`config.mk`:
```
export PLATFORM = ihp-sg13g2
export DESIGN_NAME = lstm_init_sequencer_flat
export DESIGN_NICKNAME = d
export VERILOG_FILES = /design/src/rtl/lstm_init_sequencer_if.sv /design/src/rtl/lstm_init_sequencer.sv /design/src/flat_wrapper.sv
export SDC_FILE = /design/constraint.sdc
export NUM_CORES = 1
export LEC_CHECK = 0
export BUFFER_PORTS_ARGS = -buffer_cell sg13g2_buf_2
export CORE_AREA = 25 25 147 150
export CTS_BUF_LIST = sg13g2_buf_4 sg13g2_buf_8 sg13g2_buf_16
export DETAILED_ROUTE_END_ITERATION = 12
export DIE_AREA = 0 0 172 175
export PLACE_DENSITY = 0.65
export SYNTH_ARGS = -nofsm -noshare
export SYNTH_HDL_FRONTEND = slang
export SYNTH_SLANG_ARGS = --single-unit
```
`constraint.sdc`:
```
create_clock -name clk -period 1.1 [get_ports clk]
set_input_delay 0.165 -clock clk [delete_from_list [all_inputs] [get_ports clk]]
set_output_delay 0.165 -clock clk [all_outputs]
set_load 0.1 [all_outputs]
```
`src/rtl/lstm_init_sequencer_if.sv`:
```
// Valid/ready load port from the initial-value sequencer into the LSTM cell's
// state and bias registers.
interface lstm_init_sequencer_if #(
  parameter int IDX_W  = 3,
  parameter int DATA_W = 64
) ();
  logic              ld_valid;
  logic              ld_ready;
  logic [IDX_W-1:0]  ld_addr;
  logic [DATA_W-1:0] ld_data;
  logic              ld_last;

  modport master (
    output ld_valid, ld_addr, ld_data, ld_last,
    input  ld_ready
  );

  modport slave (
    input  ld_valid, ld_addr, ld_data, ld_last,
    output ld_ready
  );
endinterface

```
`src/rtl/lstm_init_sequencer.sv`:
```
// Walks the initial-value ROM from index 0 to N_ENTRIES-1 and hands each word,
// with its index, to the LSTM cell over a valid/ready load port.
module lstm_init_sequencer #(
  parameter int N_ENTRIES = 8,
  parameter int IDX_W     = 3,
  parameter int DATA_W    = 64
) (
  input  logic                  clk,
  input  logic                  rst,
  input  logic                  start,
  input  logic                  abort,
  output logic [IDX_W-1:0]      rom_index,
  input  logic [DATA_W-1:0]     rom_data,
  lstm_init_sequencer_if.master ld,
  output logic                  busy,
  output logic                  done
);

  typedef enum logic [1:0] {S_IDLE, S_FETCH, S_PRESENT, S_DONE} state_t;

  localparam logic [IDX_W-1:0] LAST_IDX = IDX_W'(N_ENTRIES - 1);

  state_t            state, state_nxt;
  logic [IDX_W-1:0]  index_nxt;
  logic [IDX_W-1:0]  addr_nxt;
  logic [DATA_W-1:0] data_nxt;
  logic              valid_nxt;
  logic              last_nxt;

  always_ff @(posedge clk) begin
    if (rst) begin
      state       <= S_IDLE;
      rom_index   <= '0;
      ld.ld_valid <= 1'b0;
      ld.ld_addr  <= '0;
      ld.ld_data  <= '0;
      ld.ld_last  <= 1'b0;
    end else begin
      state       <= state_nxt;
      rom_index   <= index_nxt;
      ld.ld_valid <= valid_nxt;
      ld.ld_addr  <= addr_nxt;
      ld.ld_data  <= data_nxt;
      ld.ld_last  <= last_nxt;
    end
  end

  // Abort overrides everything outside IDLE; in IDLE it only suppresses start.
  always_comb begin
    state_nxt = state;
    index_nxt = rom_index;
    valid_nxt = ld.ld_valid;
    addr_nxt  = ld.ld_addr;
    data_nxt  = ld.ld_data;
    last_nxt  = ld.ld_last;

    if (abort && state != S_IDLE) begin
      state_nxt = S_IDLE;
      index_nxt = '0;
      valid_nxt = 1'b0;
      last_nxt  = 1'b0;
    end else begin
      case (state)
        S_IDLE: begin
          if (start && !abort) begin
            state_nxt = S_FETCH;
            index_nxt = '0;
          end
        end
        S_FETCH: begin
          data_nxt  = rom_data;
          addr_nxt  = rom_index;
          last_nxt  = (rom_index == LAST_IDX);
          valid_nxt = 1'b1;
          state_nxt = S_PRESENT;
        end
        S_PRESENT: begin
          if (ld.ld_ready) begin
            valid_nxt = 1'b0;
            if (ld.ld_last) begin
              state_nxt = S_DONE;
            end else begin
              index_nxt = rom_index + IDX_W'(1);
              state_nxt = S_FETCH;
            end
          end
        end
        S_DONE: begin
          state_nxt = S_IDLE;
          index_nxt = '0;
        end
        default: begin
          state_nxt = S_IDLE;
          index_nxt = '0;
          valid_nxt = 1'b0;
        end
      endcase
    end
  end

  assign busy = (state != S_IDLE);
  assign done = (state == S_DONE);

endmodule
```
`src/flat_wrapper.sv`:
```
// flat-port wrapper written by rule: the top's interface ports become plain ports
module lstm_init_sequencer_flat 
#(
  parameter int N_ENTRIES = 8,
  parameter int IDX_W     = 3,
  parameter int DATA_W    = 64
)
  (clk, rst, start, abort, rom_index, rom_data, busy, done, ld_ld_valid, ld_ld_addr, ld_ld_data, ld_ld_last, ld_ld_ready);
  lstm_init_sequencer_if #(.IDX_W(IDX_W), .DATA_W(DATA_W)) ld_i ();
  input  logic clk;
  input  logic rst;
  input  logic start;
  input  logic abort;
  output logic [IDX_W-1:0] rom_index;
  input  logic [DATA_W-1:0] rom_data;
  output logic busy;
  output logic done;
  output wire logic [$bits(ld_i.ld_valid)-1:0] ld_ld_valid;
  output wire logic [$bits(ld_i.ld_addr)-1:0] ld_ld_addr;
  output wire logic [$bits(ld_i.ld_data)-1:0] ld_ld_data;
  output wire logic [$bits(ld_i.ld_last)-1:0] ld_ld_last;
  input wire logic [$bits(ld_i.ld_ready)-1:0] ld_ld_ready;
  assign ld_ld_valid = ld_i.ld_valid;
  assign ld_ld_addr = ld_i.ld_addr;
  assign ld_ld_data = ld_i.ld_data;
  assign ld_ld_last = ld_i.ld_last;
  assign ld_i.ld_ready = ld_ld_ready;
  lstm_init_sequencer #(.N_ENTRIES(N_ENTRIES), .IDX_W(IDX_W), .DATA_W(DATA_W)) u_core (.clk(clk), .rst(rst), .start(start), .abort(abort), .rom_index(rom_index), .rom_data(rom_data), .ld(ld_i), .busy(busy), .done(done));
endmodule
```
Yosys cells after proc, flatten, opt, wreduce, memory -nomap -nowiden
Cells that the tools add are included.
- register bits: 74
- bits of input ports: 69
- add/sub/neg operators: 1
- equal/unequal tests: 7
- muxes and demuxes: 10
- bitwise gates (word level): 1
- reductions and logical operators: 12
- operator list (operator ; count):
    $mux W3 ; 3
    $pmux W3 S3 ; 1
    $pmux W2 S4 ; 1
    $mux W2 ; 3
    $reduce_and A2 Y1 ; 3
    $eq A2 B2 Y1 const B ; 2
    $ne A2 B2 Y1 const B ; 2
    $reduce_and A4 Y1 ; 1
    $reduce_bool A2 Y1 ; 2
    $add A3 B1 Y3 const B ; 1
    $eq A3 B3 Y1 const B ; 1
    $reduce_bool A3 Y1 ; 1
    $eq A2 B1 Y1 const B ; 1
    $logic_and A1 B1 Y1 ; 2
    $logic_not A2 Y1 ; 1
    $ne A2 B1 Y1 const B ; 1
    $pmux W1 S2 ; 1
    $reduce_or A2 Y1 ; 1
    $logic_not A1 Y1 ; 1
    $mux W1 ; 1
    $not A1 Y1 ; 1

Longest topological paths before layout
Gate-level depths: netlist of the first run.
- depth after elaboration: 4
- gate-level depth with buffers: 7

Worst setup path before layout of the first run
OpenSTA, ideal clock, no wires.
- kind: reg-to-reg
- start point: reg, netlist name u_core.ld.ld_last
- end point: reg u_core.rom_index[1]
- arrival: 0.952 ns
- required time: 0.975 ns
- slack: 0.023 ns
- stages on the path, launching flop included: 5
- path through: dfrbpq_1 > nor2b_1 > a21oi_1 > o21ai_1 > a21oi_1
- cells in the longest elaborated chain, start to end: 2
- ends and longest elaborated chain (element ; line ; source):
    $ne A2 B2 Y1 (no line) ; n/a ;
    $reduce_and A4 Y1 (no line) ; n/a ;
    end signal, assigned ; lstm_init_sequencer.sv:40 ; rom_index <= index_nxt;
    end, declared ; lstm_init_sequencer.sv:12 ; output logic [IDX_W-1:0] rom_index,
Every way passes these cells.
A chain may end at the register's enable or synchronous reset.

Worst setup path after layout of the first run
- start point: reg u_core.state[1]
- end point: out busy
- cells in the longest elaborated chain, start to end: 1
- ends and longest elaborated chain (element ; line ; source):
    start, declared ; lstm_init_sequencer.sv:23 ; state_t state, state_nxt;
    start signal, assigned ; lstm_init_sequencer.sv:39 ; state <= state_nxt;
    $reduce_bool A2 Y1 ; lstm_init_sequencer.sv:101 ; assign busy = (state != S_IDLE);
    end, declared ; flat_wrapper.sv:16 ; output logic busy;
Every way passes these cells.

==> results of run 1 <==
==> cells in the mapped netlist, types with 2 or more instances <==
master | number | area (um2)
a21oi_1 | 74 | 671
and2_1 | 2 | 18.1
buf_1 | 11 | 79.8
buf_2 | 4 | 36.3
buf_8 | 7 | 165
dfrbpq_1 | 74 | 3630
inv_1 | 3 | 16.3
nand2_1 | 134 | 973
nand4_1 | 2 | 21.8
nor2_1 | 3 | 21.8
nor2b_1 | 5 | 45.4
o21ai_1 | 4 | 36.3
or2_1 | 2 | 18.1
==> per-layer routing <==
metal / share of wire, % / vias to the layer above / global-route usage [%]
Metal1: - / 1743 / -
Metal4: 1.6 / 0 / 0.0293
Metal5: 0 / - / 0
Metal2: 52 / 1418 / 17.4
Metal3: 47 / 53 / 12.1
==> power by group <==
group,internal [W],total [W],switching (W)
clock,0.00223,0.00312,0.000891
combinational,0.000289,0.000664,0.000375
sequential,0.00371,0.00373,0.0000186
==> worst paths after layout <==
check	end	startpoint	cells past startpoint	slack, ns
max	busy	u_core.state[1]	3	-0.04
min	u_core.rom_index[0]	start	4	0.03
max reg2reg	u_core.state[0]	u_core.state[1]	6	0.05
min reg2reg	u_core.ld.ld_data[22]	u_core.ld.ld_data[22]	2	0.30
==> through the flow <==
stage / setup TNS (ns) / setup slack (ns) / total power, W
finish: -0.0394 / -0.0394 / 0.00751
global route: -0.140 / -0.0897 / 0.00774
CTS: -0.0355 / -0.0313 / 0.00755
detailed placement: 0 / 0.0660 / 0.00425
global placement: 0 / 0.108 / 0.00425
floorplan: 0 / 0.0233 / 0.00408
==> cells by family after synthesis <==
family	after synthesis	share of synthesized area [%]
AOI/OAI and AO/OA	81	12.8
buffers and inverters	26	5.34
DFF	74	62.1
other	1	0.124
and+or+nand+nor	153	19.7
==> registers in the layout, summed over array words and instances, names as in the netlist <==
| register | count |
|---|---|
| u_core.ld.ld_addr | 3 |
| u_core.state | 2 |
| u_core.rom_index | 3 |
| u_core.ld.ld_data | 64 |
| u_core.ld.ld_valid | 1 |
| u_core.ld.ld_last | 1 |
==> repair_timing <==
action / in CTS / in global routing
cloned: 0 / 0
hold buffers: 68 / 0
resized for setup: 12 / 12
pin swaps: 1 / 2
endpoints found under the setup margin: 4 / 70
setup buffers: 3 / 3
hold endpoints to repair: 66 / 0
==> worst reg2reg max path, delay by kind of cell (launching register included) <==
kind	cells	stage delay (ns)
buffers and inverters	3	0.55
DFF	1	0.19
and+or+nand+nor	2	0.16
AOI/OAI and AO/OA	1	0.04
==> cell type report <==
type	instances	share of cell area, %
Inverter	3	0.166
Tie cell	74	5.46
Clock buffer	17	7.53
Timing Repair Buffer	259	30.3
Clock inverter	6	0.332
Sequential cell	74	36.9
Multi-Input combinational cell	234	19.3
==> metrics, run 1 <==
register area 3630 um2; CTS tree built; final RePlAce weighted congestion 0.552; Crit. End Element output port; post-layout min period 1.14 ns; ys flop type dfrbpq_1; DIE AREA roughly 30000 um2; most common cell after layout, fill and taps aside buf_2; delay of the slowest critical-path stage approximately 0.19 ns; Final Util between 60 and 70%; Max-cap violations 0; Final Worst Setup Slack -0.0394 ns; final hold vios 0; largest net degree at the start of global routing 17; die height 175 um; CTS Buffer Depth 2; Setup CP Type reg -> out; clk_skew 0.00370 ns; status finished with violations; All-Layer GR Usage about 7.2%; die width 172 um; clock-pin slew on the worst setup and hold paths roughly 0.030 ns; Top Family by Delay on Critical Path buffers and inverters; Finished Layout Cells around 670; P_leak 391 nW; vias in the first global route 3407; iteration count of the initial detailed-routing pass 4; synth unique cells 23; total CTS buffers 17; initial antenna violation count 0; Synth Instances 335; number of core rows 32; commonest non-fill, non-tap cells in the layout 148 x buf_2, 134 x nand2_1, 74 x a21oi_1, 74 x tiehi, 72 x dfrbpq_1; routed vias/inst roughly 4.8; area grow syn2layout 68.3%; global-route wire length before repair ~24000 um; share of cells above drive strength 1 27.6%; Clk Latency, worst-skew pair 0.45 ns; peak supply drop 16.6 mV; Synth Cell Area between 5000 and 6000 um2; Req. time, crit path ~0.94 ns; PD cells 764 nW/um2; crit-path max FO 5; CTS root buffer buf_4; Worst Hold Class in -> reg; failing checks max-fanout violations, negative setup slack; # port buffers between 100 and 150; I/O pin count ~140; drt first-iter violations around 160; critical path's slowest cell dfrbpq_2; Detailed Place HPWL 11600 um; cell count after placement 570; Routed Metal2 length about 8400 um; multi-input logic area around 1900 um2; Metal3 wire len ~7600 um; TritonCTS Sinks 74; data arrival time of the worst path just under 1 ns; Synth Register Bits 74; Post-route DRC 0; Tapcell Cnt 0; fin area between 9000 and 10000 um2; synth warn 1; nets@finish between 700 and 800; initial core utilization 39.8%; fillers roughly 700; final WL between 15000 and 20000 um; Relative slew margins between 80 and 90%; fin crit share 104%; Metal4 wire len roughly 260 um; ANT cells 0; CP bufs+invs 2; Area after DPL between 7000 and 8000 um2; Vias about 3200; area of the core 14700 um2; sequential share of the synthesized area 62.1%; crit path cell chain buf_8 > or2_1 > buf_8; worst hold slack between 0.03 and 0.04 ns; average wire per standard cell about 24 um; final antenna-violating net count 0; Mapped Avg Cell Area around 17 um2; # H-tree levels 4; max-fanout violation count 1; setup violators final 1; RSZ-0062 raised after global routing yes; CP dominant cell by count buf_8; worst slew pin tran about 0.32 ns; grt total ovfl 0; fin. max-slew vios 0; CP startpoint kind flop; fmax between 800 and 900 MHz
Power figures use the tool's default switching activity.
==> run 2, diff against run 1 <==
--- a/config.mk
+++ b/config.mk
@@ -6,10 +6,10 @@
 export NUM_CORES = 1
 export LEC_CHECK = 0
-export BUFFER_PORTS_ARGS = -buffer_cell sg13g2_buf_2
 export CORE_AREA = 25 25 147 150
 export CTS_BUF_LIST = sg13g2_buf_4 sg13g2_buf_8 sg13g2_buf_16
 export DETAILED_ROUTE_END_ITERATION = 12
 export DIE_AREA = 0 0 172 175
-export PLACE_DENSITY = 0.65
+export DONT_BUFFER_PORTS = 1
+export PLACE_DENSITY = 0.53
 export SYNTH_ARGS = -nofsm -noshare
 export SYNTH_HDL_FRONTEND = slang
==> constraint.sdc (replaced) <==
create_clock -name clk -period 1.1 [get_ports clk]
set_input_delay 0.055 -clock clk [delete_from_list [all_inputs] [get_ports clk]]
set_output_delay 0.055 -clock clk [all_outputs]
set_load 0.1 [all_outputs]
==> metrics, run 2 (synthesis results as in run 1) <==
setup_tns 0 ns (was -0.0394 ns); TritonCTS Sinks 74 (unchanged); worst hold path startpoint rst (was start); share of cells above drive strength 1 12.7% (was 27.6%); worst hold slack -0.339 ns (was 0.0324 ns); fin crit share 95.6% (was 104%); drt first-iter violations 109 (was 158); ANT cells 0 (unchanged); fin. max-slew vios 0 (unchanged); worst slew pin tran 0.440 ns (was 0.319 ns); routed vias/inst 4.97 (was 4.82); Reg2Reg Depth 6 (unchanged); post-layout min period 1.05 ns (was 1.14 ns); Top reg by flops u_core.ld.ld_data (unchanged); final hold vios 73 (was 0); Metal3 wire len 6320 um (was 7600 um); CTS tree built (unchanged); # H-tree levels 4 (unchanged); Crit. End Element output port (unchanged); crit path cell chain buf_1 (was buf_8 > or2_1 > buf_8); clk_skew 0.00327 ns (was 0.00370 ns); global-route wire length before repair 20800 um (was 24200 um); total CTS buffers 17 (unchanged); PD cells 845 nW/um2 (was 764 nW/um2); clock-pin slew on the worst setup and hold paths 0.03 ns (about the same); number of core rows 32 (unchanged); RSZ-0062 raised after global routing yes (unchanged); Metal4 wire len 128 um (was 257 um); Switching Share 16.7% (was 17.1%); Setup CP Type reg -> out (unchanged); Pint 0.00612 W (was 0.00623 W); setup violators final 0 (was 1); Reg-to-Reg Start u_core.state[1] (unchanged); CP startpoint u_core.ld.ld_data[63] (was u_core.state[1]); Tapcell Cnt 0 (unchanged); Regs by FF count u_core.ld.ld_data x64, u_core.ld.ld_addr x3, u_core.rom_index x3 (unchanged); PnR Total Power 0.00735 W (was 0.00751 W); final antenna-violating net count 0 (unchanged); final RePlAce weighted congestion 0.570 (was 0.552); max reg flops 64 (unchanged); I/O pin count 143 (unchanged); All-Layer GR Usage 6.33% (was 7.25%); initial antenna violation count 0 (unchanged); commonest non-fill, non-tap cells in the layout 134 x nand2_1, 74 x a21oi_1, 74 x tiehi (was 148 x buf_2, 134 x nand2_1, 74 x a21oi_1, 74 x tiehi, 72 x dfrbpq_1); CP bufs+invs 1 (was 2); Min-Delay Endpoint u_core.ld.ld_data[54] (was u_core.rom_index[0]); P_leak 442 nW (was 391 nW); iteration count of the initial detailed-routing pass 4 (unchanged); # port buffers 0 (was 142); Logic pwr share 6.8% (was 8.8%); CTS root buffer buf_4 (unchanged); Clk Latency, worst-skew pair 0.45 ns (about the same); Area after DPL 6890 um2 (was 7770 um2); crit-path max FO 2 (was 5); area grow syn2layout 48.9% (was 68.3%); Post-route DRC 0 (unchanged); die height 175 um (unchanged); average wire per standard cell 25.3 um (was 24.3 um); final WL 14300 um (was 16200 um); hold path depth 1 (was 4); Top Family by Delay on Critical Path buffers and inverters (unchanged); die width 172 um (unchanged); nets@finish 630 (was 732); status finished with violations (unchanged); Max-cap violations 0 (unchanged); delay of the slowest critical-path stage 0.36 ns (was 0.19 ns); Vias 2806 (was 3214); fmax 951 MHz (was 878 MHz); vias in the first global route 2901 (was 3407); max-fanout violation count 1 (unchanged); CTS Buffer Depth 2 (unchanged); grt total ovfl 0 (unchanged); most common cell after layout, fill and taps aside nand2_1 (was buf_2); data arrival time of the worst path 1.00 ns (was 0.97 ns); sequential share of power 50.7% (was 49.6%); fin area 8700 um2 (was 9830 um2); Psw 0.00122 W (was 0.00128 W); Detailed Place HPWL 10700 um (was 11600 um); Routed Metal2 length 7840 um (was 8350 um); clock power share 42.5% (was 41.5%); peak supply drop 11.0 mV (was 16.6 mV); Worst Hold Class in -> reg (unchanged); Req. time, crit path 1.04 ns (was 0.94 ns); Relative slew margins 82.5% (was 87.3%); largest net degree at the start of global routing 70 (was 17); critical path's slowest cell buf_1 (was dfrbpq_2); DIE AREA 30100 um2 (unchanged); initial core utilization 39.8% (unchanged); R2R setup slack 0.07 ns (was 0.05 ns); area of the core 14700 um2 (unchanged); R2R Path End u_core.ld.ld_data[12] (was u_core.state[0]); failing checks negative hold slack, max-fanout violations (was max-fanout violations, negative setup slack); fillers 762 (was 698); CP startpoint kind flop (unchanged)
run 2: layout make-up:
class	count	area, um2	area share (%)
Clock buffer	17	740	8.51
Sequential cell	74	3630	41.7
Clock inverter	6	32.7	0.376
Tie cell	74	537	6.18
Timing Repair Buffer	157	1850	21.2
Inverter	3	16.3	0.188
Multi-Input combinational cell	234	1900	21.8
run 2: layer usage:
layer | GRT usage [%] | vias up | part of all wire, %
Metal5 | 0 | - | 0
Metal4 | 0 | 0 | 0.90
Metal2 | 15.8 | 1248 | 55
Metal3 | 10.1 | 23 | 44
Metal1 | - | 1535 | -
run 2: through the flow:
stage	setup slack [ns]	util [%]	instances	hold slack, ns
finish	0.0486	59.2	565	-0.339
global route	-0.0206	59.2	565	-0.329
CTS	0.00121	57.4	552	-0.329
detailed placement	0.0505	46.9	484	0.120
global placement	0.0963	46.9	484	0.122
floorplan	0.0233	-	408	0.116
run 2: worst max-delay path by stage:
| stage | depth (start not counted) | slack [ns] | to |
|---|---|---|---|
| global route | 6 | -0.02 | u_core.ld.ld_data[12] |
| detailed placement | 6 | 0.05 | u_core.ld.ld_data[1] |
| finish | 1 | 0.05 | ld_ld_data[63] |
| CTS | 1 | 0.001 | ld_ld_data[30] |
| floorplan | 4 | 0.02 | u_core.rom_index[1] |
| global placement | 6 | 0.1 | u_core.ld.ld_data[41] |
run 2: power groups by stage:
stage	Sequential (W)	Clock, W	Combinational, W
2_1_floorplan	0.00394	0	0.000141
3_3_place_gp	0.00376	0	0.000353
3_5_place_dp	0.00376	0	0.000354
4_1_cts	0.00372	0.00320	0.000462
5_1_grt	0.00373	0.00333	0.000530
6_report	0.00373	0.00312	0.000497
run 2: timing repair:
action,CTS,global route
endpoints found under the setup margin,3,46
pin swaps,0,2
hold endpoints to repair,74,73
setup buffers,0,3
hold buffers,45,10
resized for setup,6,34
